`src/rtl/rom_pkg.sv`:
```
`default_nettype none
// +-----------------------------------------------------------------+
// | rom_pkg : shared widths, RAM mode and FSM state for the ROM reader |
// | Revision: 1.0                                                     |
// +-----------------------------------------------------------------+
package rom_pkg;

  localparam int ROM_ADDR_W       = 8;
  localparam int RAM_RADDR_W      = 11;
  localparam int ROM_DATA_W       = 16;
  localparam int READ_MODE_256X16 = 0;

  typedef enum logic [1:0] {
    IDLE  = 2'd0,
    RUN   = 2'd1,
    DRAIN = 2'd2
  } state_t;

endpackage
`default_nettype wire

```
`src/rtl/rom_skid_fifo.sv`:
```
`default_nettype none
// +-----------------------------------------------------------------+
// | rom_skid_fifo : 2-entry FIFO absorbing RAM read latency           |
// | Revision: 1.0                                                     |
// +-----------------------------------------------------------------+
module rom_skid_fifo #(
  parameter int DATA_WIDTH = 16
) (
  input  logic                  clk,
  input  logic                  rst_n,
  input  logic                  i_push,
  input  logic [DATA_WIDTH-1:0] i_push_data,
  input  logic                  i_pop,
  output logic [1:0]            o_count,
  output logic [DATA_WIDTH-1:0] o_head
);

  logic [DATA_WIDTH-1:0] mem_q [2];
  logic [DATA_WIDTH-1:0] mem_d [2];
  logic                  wr_ptr_q, wr_ptr_d;
  logic                  rd_ptr_q, rd_ptr_d;
  logic [1:0]            count_q, count_d;

  always_comb begin
    mem_d    = mem_q;
    wr_ptr_d = wr_ptr_q;
    rd_ptr_d = rd_ptr_q;
    count_d  = count_q;
    if (i_push) begin
      mem_d[wr_ptr_q] = i_push_data;
      wr_ptr_d        = ~wr_ptr_q;
    end
    if (i_pop) begin
      rd_ptr_d = ~rd_ptr_q;
    end
    case ({i_push, i_pop})
      2'b10:   count_d = count_q + 2'd1;
      2'b01:   count_d = count_q - 2'd1;
      default: count_d = count_q;
    endcase
  end

  always_ff @(posedge clk or negedge rst_n) begin
    if (!rst_n) begin
      mem_q[0] <= '0;
      mem_q[1] <= '0;
      wr_ptr_q <= 1'b0;
      rd_ptr_q <= 1'b0;
      count_q  <= 2'd0;
    end else begin
      mem_q    <= mem_d;
      wr_ptr_q <= wr_ptr_d;
      rd_ptr_q <= rd_ptr_d;
      count_q  <= count_d;
    end
  end

  assign o_count = count_q;
  assign o_head  = mem_q[rd_ptr_q];

endmodule
`default_nettype wire

```
`src/rtl/rom_stream_reader.sv`:
```
`default_nettype none
// +-----------------------------------------------------------------+
// | rom_stream_reader : sequential RAM reads turned into a stream     |
// | Revision: 1.0                                                     |
// +-----------------------------------------------------------------+
module rom_stream_reader
  import rom_pkg::*;
#(
  parameter int ADDR_WIDTH = ROM_ADDR_W,
  parameter int DATA_WIDTH = ROM_DATA_W
) (
  input  logic                   CLKIN,
  input  logic                   RESETN,
  input  logic                   START,
  input  logic [ADDR_WIDTH-1:0]  BASE,
  input  logic [ADDR_WIDTH:0]    COUNT,
  output logic                   BUSY,
  output logic                   DONE,
  output logic [RAM_RADDR_W-1:0] RADDR,
  output logic                   RE,
  input  logic [DATA_WIDTH-1:0]  RDATA,
  output logic [DATA_WIDTH-1:0]  DOUT,
  output logic                   DVALID,
  input  logic                   DREADY
);

  localparam logic [ADDR_WIDTH-1:0] ADDR_ONE = 1;
  localparam logic [ADDR_WIDTH:0]   CNT_ONE  = 1;

  state_t                state_q, state_d;
  logic [ADDR_WIDTH-1:0] addr_q, addr_d;
  logic [ADDR_WIDTH:0]   issue_left_q, issue_left_d;
  logic [ADDR_WIDTH:0]   accept_left_q, accept_left_d;
  logic                  inflight_q, inflight_d;
  logic                  zero_done_q, zero_done_d;

  logic [1:0] w_fifo_count;
  logic [2:0] w_occ;
  logic       w_pop;
  logic       w_issue;
  logic       w_last_pop;

  always_comb begin
    w_pop      = (w_fifo_count != 2'd0) && DREADY;
    // Words already committed: queued in the FIFO plus the read in flight.
    w_occ      = {1'b0, w_fifo_count} + {2'b00, inflight_q};
    w_issue    = (state_q == RUN) && (issue_left_q != '0) &&
                 ((w_occ < 3'd2) || ((w_occ == 3'd2) && w_pop));
    w_last_pop = (state_q == DRAIN) && w_pop && (accept_left_q == CNT_ONE);

    state_d       = state_q;
    addr_d        = addr_q;
    issue_left_d  = issue_left_q;
    accept_left_d = accept_left_q;
    inflight_d    = w_issue;
    zero_done_d   = 1'b0;

    case (state_q)
      IDLE: begin
        if (START) begin
          if (COUNT != '0) begin
            addr_d        = BASE;
            issue_left_d  = COUNT;
            accept_left_d = COUNT;
            state_d       = RUN;
          end else begin
            zero_done_d = 1'b1;
          end
        end
      end
      RUN: begin
        if (w_issue) begin
          addr_d       = addr_q + ADDR_ONE;
          issue_left_d = issue_left_q - CNT_ONE;
          if (issue_left_q == CNT_ONE) begin
            state_d = DRAIN;
          end
        end
        if (w_pop) begin
          accept_left_d = accept_left_q - CNT_ONE;
        end
      end
      DRAIN: begin
        if (w_pop) begin
          accept_left_d = accept_left_q - CNT_ONE;
        end
        if (w_last_pop) begin
          state_d = IDLE;
        end
      end
      default: state_d = IDLE;
    endcase
  end

  always_ff @(posedge CLKIN or negedge RESETN) begin
    if (!RESETN) begin
      state_q       <= IDLE;
      addr_q        <= '0;
      issue_left_q  <= '0;
      accept_left_q <= '0;
      inflight_q    <= 1'b0;
      zero_done_q   <= 1'b0;
    end else begin
      state_q       <= state_d;
      addr_q        <= addr_d;
      issue_left_q  <= issue_left_d;
      accept_left_q <= accept_left_d;
      inflight_q    <= inflight_d;
      zero_done_q   <= zero_done_d;
    end
  end

  rom_skid_fifo #(
    .DATA_WIDTH (DATA_WIDTH)
  ) u_fifo (
    .clk         (CLKIN),
    .rst_n       (RESETN),
    .i_push      (inflight_q),
    .i_push_data (RDATA),
    .i_pop       (w_pop),
    .o_count     (w_fifo_count),
    .o_head      (DOUT)
  );

  assign BUSY   = (state_q != IDLE);
  assign DONE   = zero_done_q || w_last_pop;
  assign RE     = w_issue;
  assign RADDR  = {{(RAM_RADDR_W-ADDR_WIDTH){1'b0}}, addr_q};
  assign DVALID = (w_fifo_count != 2'd0);

endmodule
`default_nettype wire

```
`config.mk`:
```
export PLATFORM = ihp-sg13g2
export DESIGN_NAME = rom_stream_reader
export DESIGN_NICKNAME = d
export VERILOG_FILES = /design/src/rtl/rom_pkg.sv /design/src/rtl/rom_skid_fifo.sv /design/src/rtl/rom_stream_reader.sv
export SDC_FILE = /design/constraint.sdc
export NUM_CORES = 1
export LEC_CHECK = 0
export ABC_AREA = 0
export BUFFER_PORTS_ARGS = -buffer_cell sg13g2_buf_4
export CAP_MARGIN = 15
export CORE_UTILIZATION = 25
export DETAILED_ROUTE_END_ITERATION = 8
export PLACE_DENSITY_LB_ADDON = 0.08
export SLEW_MARGIN = 20
export SYNTH_ARGS = -nofsm -noshare
export SYNTH_HDL_FRONTEND = slang
export SYNTH_HIERARCHICAL = 1
export SYNTH_SLANG_ARGS = --single-unit
export TNS_END_PERCENT = 30
```
`constraint.sdc`:
```
create_clock -name CLKIN -period 2.8 [get_ports CLKIN]
set_clock_uncertainty 0.1 [all_clocks]
set_input_delay 0.14 -clock CLKIN [delete_from_list [all_inputs] [get_ports CLKIN]]
set_output_delay 0.14 -clock CLKIN [all_outputs]
set_load 0.05 [all_outputs]
```
==> impl_metrics.json, run 1 <==
{
  "start_kind": "input port",
  "critPathMaxFanout": 8,
  "power_frac_comb": 0.045,
  "num_vias": 3018,
  "finalSetupViolations": 0,
  "ys_ff_latch": 66,
  "routedWlPerCell_um": 29.1,
  "worst-r2r-setup-slack_ns": 1.18,
  "internal_power_mw": 2.22,
  "drive_above_1_share": 0.198,
  "yosysMostFrequentCell": "dfrbpq_1",
  "start_util": 0.254,
  "register_area_mm2": 0.00323,
  "synth_top_area_frac": 0.502,
  "n_antenna_cell": 0,
  "multi_input_area_mm2": 0.00278,
  "grt_pass1_wl_mm": 22.6,
  "fill_cells": 1657,
  "synth_cells": 353,
  "clkPwrFrac": 0.466,
  "synthTopCellsByCount": "66 x dfrbpq_1, 42 x mux2_1, 32 x o21ai_1",
  "dp.final_hpwl_mm": 10.9,
  "antenna_left": 0,
  "drt_wl_total_mm": 14.4,
  "dr.pass1.iters": 4,
  "numPortBuffers": 64,
  "clkSlewWorstSetupHoldPaths_ns": 0.03,
  "p_sw_uw": 421,
  "max-vdd-ir-drop_uv": 2630,
  "rows": 42,
  "drc": 0,
  "hold_path_depth": 3,
  "tap_cells": 0,
  "leakage_nw": 1100,
  "drtIter0Drc": 130,
  "antenna_found_initial": 0,
  "die-area_mm2": 0.0382,
  "cts-root-buf": "buf_8",
  "arrival_ns": 1.92,
  "seqPwrFrac": 0.489,
  "hold_viol": 0,
  "synth_area_mm2": 0.00644,
  "final.setup.tns_ns": 0,
  "ys_warn_count": 4,
  "p_total_mw": 2.64,
  "die_x_um": 196,
  "synth_cell_types": 36,
  "power.density_mw_per_mm2": 304,
  "hold_start": "COUNT[2]",
  "fmax_ghz": 0.539,
  "wl_metal2_mm": 7.48,
  "worst_pin_slew_ns": 0.517,
  "r2r_end": "addr_q[4]$_DFFE_PN0P_",
  "whs_endpoint": "accept_left_q[2]$_DFFE_PN0P_",
  "hold_class": "in -> reg",
  "gp_congestion": 0.524,
  "rsz0062_at_grt": "no",
  "period_needed_ns": 1.86,
  "slew_headroom": 0.794,
  "timing.final.crit_share": 0.663,
  "wl_metal3_mm": 6.73,
  "io_pins": 68,
  "cp-end-kind": "flip-flop",
  "violations": "max-fanout violations",
  "layout.nets": 519,
  "ys_seq_area_frac": 0.502,
  "status": "finished with violations",
  "avgSynthCellArea_um2": 18.2,
  "cts_made_buffers": 17,
  "area_growth_syn_to_layout_pct": 35.1,
  "cts_max_path_buffers": 2,
  "yosysTopAreaCell": "dfrbpq_1",
  "synth-main-ff-cell": "dfrbpq_1",
  "r2r_start": "issue_left_q[2]$_DFFE_PN0P_",
  "slew_violations": 0,
  "ff2ff_path_depth": 6,
  "clock_latency_ns": 0.29,
  "synth_area_leaders": "dfrbpq_1 50%, mux2_1 12%, o21ai_1 4.5%, a22oi_1 3.9%, a21oi_1 3.5%",
  "maxCapViolCount": 0,
  "cts.sinks": 66,
  "grt_max_degree": 17,
  "grt_overflow_total": 0,
  "dp_cells": 429,
  "die_y_um": 196,
  "drv_fanout": 1,
  "grt_usage": 0.0523,
  "grt_pass1_vias": 3387,
  "worstPathRequired_ns": 2.86,
  "vias_per_cell": 6.11,
  "cts_tree": "done",
  "path_class": "in -> reg",
  "layoutNonFillerInstCount": 494,
  "htree_levels": 4,
  "swShare": 0.159,
  "wl_metal4_um": 150,
  "core_region_area_mm2": 0.0254
}
## how the worst max path moves through the flow
stage / start / endpoint / slack (ns) / depth (start not counted)
after floorplan: addr_q[0]$_DFFE_PN0P_ / addr_q[7]$_DFFE_PN0P_ / 1.49 / 5
after global placement: COUNT[4] / addr_q[1]$_DFFE_PN0P_ / 1.10 / 7
after detailed placement: COUNT[4] / addr_q[4]$_DFFE_PN0P_ / 1.05 / 7
after CTS: COUNT[4] / addr_q[4]$_DFFE_PN0P_ / 0.97 / 8
after global routing: COUNT[4] / addr_q[4]$_DFFE_PN0P_ / 0.81 / 8
final: COUNT[4] / addr_q[4]$_DFFE_PN0P_ / 0.94 / 8
## kinds of logic (layout without fill, tap and decap cells)
| group | Yosys count | after routing | synth area share |
|---|---|---|---|
| XOR/XNOR | 6 | 6 | 0.0135 |
| flip-flops | 66 | 66 | 0.502 |
| other | 1 | 3 | 0.00113 |
| buffers and inverters | 46 | 185 | 0.0656 |
| multiplexers | 48 | 48 | 0.137 |
| AO/OA/AOI/OAI | 87 | 87 | 0.133 |
| AND/OR/NAND/NOR | 99 | 99 | 0.148 |
## final cells by class
cell class / count / share of cell area
flip-flops and latches: 66 / 0.372
multi-input cells: 240 / 0.319
repair buffers: 127 / 0.195
clock buffers: 17 / 0.0861
inverters: 27 / 0.0169
clock inverters: 14 / 0.00876
tie cells: 3 / 0.00250
## power by group through the flow
stage	Combinational (mW)	Clock (mW)	Sequential [mW]
after floorplan	0.0305	0	1.30
after global placement	0.0909	0	1.30
after detailed placement	0.0901	0	1.30
after CTS	0.121	1.26	1.29
after global routing	0.130	1.31	1.29
final	0.119	1.23	1.29
## layout by cell type (no fill, tap or decap), types with 12 or more instances in the layout
cell / netlist / routed
a21oi_1: 25 / 25
a22oi_1: 23 / 23
buf_1: 8 / 29
buf_16: 1 / 16
buf_4: 7 / 64
dfrbpq_1: 66 / 66
dlygate4sd3_1: 0 / 34
inv_1: 27 / 41
mux2_1: 42 / 42
nand2_1: 12 / 12
nand3_1: 18 / 18
o21ai_1: 32 / 32
## worst max-delay path, stage by stage
cell           delay, ns
dlygate4sd3_1       0.36
buf_4               0.08
nor4_1              0.17
nand3_1             0.34
a22oi_1             0.39
buf_1               0.23
or2_2               0.13
a22oi_1             0.07
## per-stage QoR
step / worst slack [ns] / utilization / hold slack (ns) / instance area [um^2]
finish: 0.943 / 0.343 / 0.0321 / 8700
detailed placement: 1.05 / 0.288 / 0.200 / 7320
CTS: 0.971 / 0.343 / 0.0126 / 8700
global route: 0.812 / 0.343 / 0.0255 / 8700
global placement: 1.10 / 0.288 / 0.196 / 7320
floorplan: 1.49 / - / 0.137 / 6460
## per-layer routing
metal   vias to the layer above  track usage  part of all wire
Metal2                     1400        0.123              0.52
Metal3                       36       0.0893              0.47
Metal1                     1582            -                 -
Metal4                        0            0             0.010
Metal5                        -            0                 0
## registers in the layout, indices dropped and copies added, names as in the netlist
signal,count
u_fifo/mem_q,32
inflight_q,1
addr_q,8
issue_left_q,9
zero_done_q,1
u_fifo/rd_ptr_q,1
accept_left_q,9
u_fifo/o_count,2
state_q,2
u_fifo/wr_ptr_q,1
## timing repair
action | 4_1_cts | 5_1_grt
hold buffers | 34 | 0
setup buffers | 0 | 0
gates resized for setup | 0 | 0
hold endpoints to repair | 54 | 0
(Power assumes the default switching activity.)
==> run 2: changes to the inputs <==
- clock period: 2.8 -> 1.8 ns (I/O delays scaled with it)
==> impl_metrics.json, run 2 (same netlist as run 1, synthesis figures left out) <==
{
  "status": "finished with violations",
  "violations": "max-fanout violations",
  "wl_metal4_um": 100,
  "rsz0062_at_grt": "no",
  "slew_headroom": 0.866,
  "grt_usage": 0.0516,
  "worstPathCellList": "o21ai_1 > buf_1 > nor4_1 > nor2b_1 > or2_1 > buf_4",
  "area_growth_syn_to_layout_pct": 36.3,
  "core_region_area_mm2": 0.0254,
  "tap_cells": 0,
  "leakage_nw": 1100,
  "cts_made_buffers": 17,
  "num_vias": 3036,
  "drive_above_1_share": 0.199,
  "ff2ff_path_depth": 6,
  "mostFrequentLayoutCell": "dfrbpq_1",
  "worstSetupPathDepth": 6,
  "vias_per_cell": 6.04,
  "largest_register_ffs": 32,
  "gp_congestion": 0.532,
  "die_x_um": 196,
  "timing.critical_path.slowest_cell_delay_ns": 0.25,
  "slew_violations": 0,
  "dp.final_hpwl_mm": 11.0,
  "clock_latency_ns": 0.29,
  "start_util": 0.254,
  "post-cts-setup-buffer-count": 0,
  "cts.sinks": 66,
  "hold_class": "in -> reg",
  "routedWlPerCell_um": 28.5,
  "timing.final.crit_share": 0.885,
  "die-area_mm2": 0.0382,
  "finalWorstSetupSlack_ns": 0.206,
  "grt_max_degree": 17,
  "start_kind": "flip-flop",
  "worstPathRequired_ns": 1.61,
  "hold_start": "DREADY",
  "crit_slowest_cell": "nor4_1",
  "cp-end-kind": "output pin",
  "period_needed_ns": 1.59,
  "dpl_worst_slack_ns": 0.316,
  "drv_fanout": 1,
  "power.density_mw_per_mm2": 468,
  "dr.pass1.iters": 4,
  "cts_max_path_buffers": 2,
  "utilization": 0.346,
  "drt_wl_total_mm": 14.3,
  "io_pins": 68,
  "crit_buf_inv": 2,
  "layout.nets": 528,
  "r2r_start": "inflight_q$_DFF_PN0_",
  "wl_metal2_mm": 7.52,
  "wl_metal3_mm": 6.70,
  "cp-endpoint": "DONE",
  "fmax_ghz": 0.627,
  "die_y_um": 196,
  "path_delay_family": "simple AND/OR/NAND/NOR gates",
  "hold_viol": 0,
  "worst_pin_slew_ns": 0.336,
  "antenna_left": 0,
  "cts-root-buf": "buf_8",
  "drtIter0Drc": 131,
  "drc": 0,
  "maxCapViolCount": 0,
  "final_cell_mix": "66 x dfrbpq_1, 64 x buf_4, 42 x mux2_1",
  "regMostFlops": "u_fifo/mem_q",
  "finalSetupViolations": 0,
  "worst-r2r-setup-slack_ns": 0.31,
  "rows": 42,
  "crit_start": "u_fifo/o_count[1]$_DFFE_PN0P_",
  "numPortBuffers": 64,
  "antenna_found_initial": 0,
  "cts_tree": "done",
  "cts-resized-gates": 0,
  "final.setup.tns_ns": 0,
  "htree_levels": 4,
  "n_antenna_cell": 0,
  "grt_pass1_vias": 3299,
  "cts_hold_buffers": 35,
  "arrival_ns": 1.40,
  "top_regs": "u_fifo/mem_q: 32 flops, accept_left_q: 9 flops, issue_left_q: 9 flops",
  "critPathMaxFanout": 5,
  "path_class": "reg -> out",
  "clkSlewWorstSetupHoldPaths_ns": 0.03,
  "grt_pass1_wl_mm": 22.2,
  "grt_overflow_total": 0,
  "max-vdd-ir-drop_uv": 4840,
  "r2r_end": "addr_q[3]$_DFFE_PN0P_"
}
-- run 2: layer usage --
metal   GRT usage  up-vias  part of all wire
Metal5          0        -                 0
Metal3     0.0856       30              0.47
Metal4          0        0            0.0070
Metal2      0.125     1403              0.53
Metal1          -     1603                 -
-- run 2: worst min-delay path by stage --
stage | end | slack [ns] | cells after the start
after floorplan | accept_left_q[0]$_DFFE_PN0P_ | 0.09 | 0
after global placement | addr_q[6]$_DFFE_PN0P_ | 0.16 | 3
after detailed placement | addr_q[6]$_DFFE_PN0P_ | 0.16 | 3
after CTS | inflight_q$_DFF_PN0_ | 0.10 | 4
after global routing | inflight_q$_DFF_PN0_ | 0.12 | 4
final | inflight_q$_DFF_PN0_ | 0.10 | 4
-- run 2: report_power, final --
group / internal [mW] / switching [mW]
combinational: 0.109 / 0.0789
clock: 1.35 / 0.561
sequential: 1.99 / 0.0142
total: 3.45 / 0.654
-- run 2: worst min-delay path: stages --
cell	delay [ns]
buf_4	0.06
nand2b_1	0.05
a21oi_1	0.12
and3_1	0.12
-- run 2: area by class of cell --
cell class                      instances  area, um^2
Clock buffer                           17         749
Multi-Input combinational cell        240        2780
Tie cell                                3        21.8
Sequential cell                        66        3230
Inverter                               27         147
Clock inverter                         14        76.2
Fill cell                            1639       16600
Timing Repair Buffer                  136        1770
-- run 2: through the flow --
step	total power, mW	hold WS, ns	instances	cell area (um^2)
5_1_grt	4.23	0.124	503	8780
3_3_place_gp	2.17	0.159	437	7380
4_1_cts	4.15	0.100	503	8780
3_5_place_dp	2.17	0.163	437	7380
6_report	4.11	0.101	503	8780
2_1_floorplan	2.07	0.0870	355	6460
==> run 3: changes to the inputs <==
- BUFFER_PORTS_ARGS: -buffer_cell sg13g2_buf_4 -> not set
- DONT_BUFFER_PORTS: not set -> 1
==> impl_metrics.json, run 3 (same netlist as run 1, synthesis figures left out) <==
{
  "arrival_ns": 1.46,
  "critPathMaxFanout": 5,
  "core_region_area_mm2": 0.0254,
  "slew_violations": 0,
  "start_util": 0.254,
  "placed_area_mm2": 0.00641,
  "htree_levels": 4,
  "start_kind": "flip-flop",
  "register_area_mm2": 0.00323,
  "grt_overflow_total": 0,
  "grt_max_degree": 67,
  "slew_headroom": 0.857,
  "r2r_end": "addr_q[7]$_DFFE_PN0P_",
  "max-vdd-ir-drop_uv": 14500,
  "period_needed_ns": 1.65,
  "drive_above_1_share": 0.0943,
  "cts-root-buf": "buf_8",
  "mostFrequentLayoutCell": "dfrbpq_1",
  "cts.sinks": 66,
  "p_total_mw": 4.07,
  "fmax_ghz": 0.606,
  "worst_pin_slew_ns": 0.357,
  "violations": "max-fanout violations",
  "grt_usage": 0.0508,
  "leakage_nw": 1150,
  "clock_latency_ns": 0.30,
  "cts_max_path_buffers": 2,
  "io_pins": 68,
  "regMostFlops": "u_fifo/mem_q",
  "hold_path_depth": 4,
  "fill_cells": 1656,
  "vias_per_cell": 6.52,
  "hold_viol": 0,
  "status": "finished with violations",
  "cts_made_buffers": 17,
  "finalSetupViolations": 0,
  "final_cell_mix": "66 x dfrbpq_1, 42 x mux2_1, 41 x inv_1",
  "multi_input_area_mm2": 0.00278,
  "stdcell_area_mm2": 0.00788,
  "drt_wl_total_mm": 14.3,
  "cp-end-kind": "output pin",
  "dp.final_hpwl_mm": 10.2,
  "drv_fanout": 2,
  "cts-resized-gates": 0,
  "area_growth_syn_to_layout_pct": 22.4,
  "cts_tree": "done",
  "drtIter0Drc": 93,
  "die-area_mm2": 0.0382,
  "r2r_start": "state_q[0]$_DFFE_PN0P_",
  "worst-r2r-setup-slack_ns": 0.31,
  "hold_start": "COUNT[1]",
  "num_vias": 2836,
  "maxCapViolCount": 0,
  "rsz0062_at_grt": "no",
  "power.density_mw_per_mm2": 516,
  "numPortBuffers": 0,
  "final.setup.tns_ns": 0,
  "hold_class": "in -> reg",
  "die_x_um": 196,
  "worstPathRequired_ns": 1.61,
  "antenna_left": 0,
  "grt_pass1_wl_mm": 21.6,
  "post-cts-setup-buffer-count": 0,
  "n_antenna_cell": 0,
  "largest_register_ffs": 32,
  "routedWlPerCell_um": 32.8,
  "rows": 42,
  "whs_endpoint": "zero_done_q$_DFF_PN0_",
  "top_regs": "u_fifo/mem_q: 32 flops, accept_left_q: 9 flops, issue_left_q: 9 flops",
  "drc": 0,
  "clkSlewWorstSetupHoldPaths_ns": 0.03,
  "timing.final.crit_share": 0.917,
  "layout.nets": 460,
  "grt_pass1_vias": 3045,
  "path_class": "reg -> out",
  "gp_congestion": 0.515,
  "ff2ff_path_depth": 7,
  "dr.pass1.iters": 4,
  "die_y_um": 196,
  "tap_cells": 0,
  "antenna_found_initial": 0
}
==> run 3: changes by cell type in the layout (fill, tap and decap cells not counted), sizes merged <==
| cell | delta |
|---|---|
| buf | -70 |
| dlygate4sd3 | +2 |
==> run 3: final cells by class <==
cell class | count | share of cell area
Sequential cell | 66 | 0.410
Tie cell | 3 | 0.00276
Clock buffer | 17 | 0.0951
Timing Repair Buffer | 68 | 0.111
Multi-Input combinational cell | 240 | 0.352
Inverter | 27 | 0.0186
Clock inverter | 14 | 0.00967
==> run 3: per-layer routing <==
layer / wire [um] / vias up / track usage
Metal1: - / 1459 / -
Metal2: 7360 / 1354 / 0.121
Metal3: 6790 / 23 / 0.0847
Metal4: 128 / 0 / 0.00116
Metal5: 0 / - / 0
==> run 3: critical path: stages, from the launching register on <==
cell and delay (ns):
dfrbpq_1 0.21, nor3_1 0.20, nand3b_1 0.12, nor4_1 0.22
nor2b_1 0.18, or2_1 0.23
==> run 3: how the worst max path moves through the flow <==
| stage | start | endpoint | slack [ns] | cells past startpoint |
|---|---|---|---|---|
| floorplan | addr_q[0]$_DFFE_PN0P_ | addr_q[7]$_DFFE_PN0P_ | 0.49 | 5 |
| global placement | issue_left_q[2]$_DFFE_PN0P_ | addr_q[5]$_DFFE_PN0P_ | 0.30 | 6 |
| detailed placement | inflight_q$_DFF_PN0_ | issue_left_q[7]$_DFFE_PN0P_ | 0.33 | 6 |
| CTS | u_fifo/o_count[1]$_DFFE_PN0P_ | DONE | 0.13 | 4 |
| global route | COUNT[8] | addr_q[4]$_DFFE_PN0P_ | 0.02 | 9 |
| finish | accept_left_q[6]$_DFFE_PN0P_ | DONE | 0.15 | 5 |
==> run 3: report_power, final <==
part | total [mW] | switching, mW | internal (mW)
combinational | 0.141 | 0.0675 | 0.0738
sequential | 2.01 | 0.0172 | 1.99
clock | 1.92 | 0.566 | 1.35
total | 4.07 | 0.651 | 3.42
==> run 3: what timing repair did <==
| item | in CTS | in global routing |
|---|---|---|
| hold endpoints to repair | 126 | 67 |
| hold buffers | 35 | 3 |
| setup endpoints to repair | 0 | 0 |
==> run 3: stage by stage <==
step / util / instances / hold slack [ns] / setup WS, ns
2_1_floorplan: - / 355 / 0.0870 / 0.489
4_1_cts: 0.308 / 432 / -0.172 / 0.129
5_1_grt: 0.311 / 435 / 0.0212 / 0.0208
3_5_place_dp: 0.253 / 366 / 0.103 / 0.325
6_report: 0.311 / 435 / 0.00303 / 0.149
3_3_place_gp: 0.253 / 366 / 0.103 / 0.301
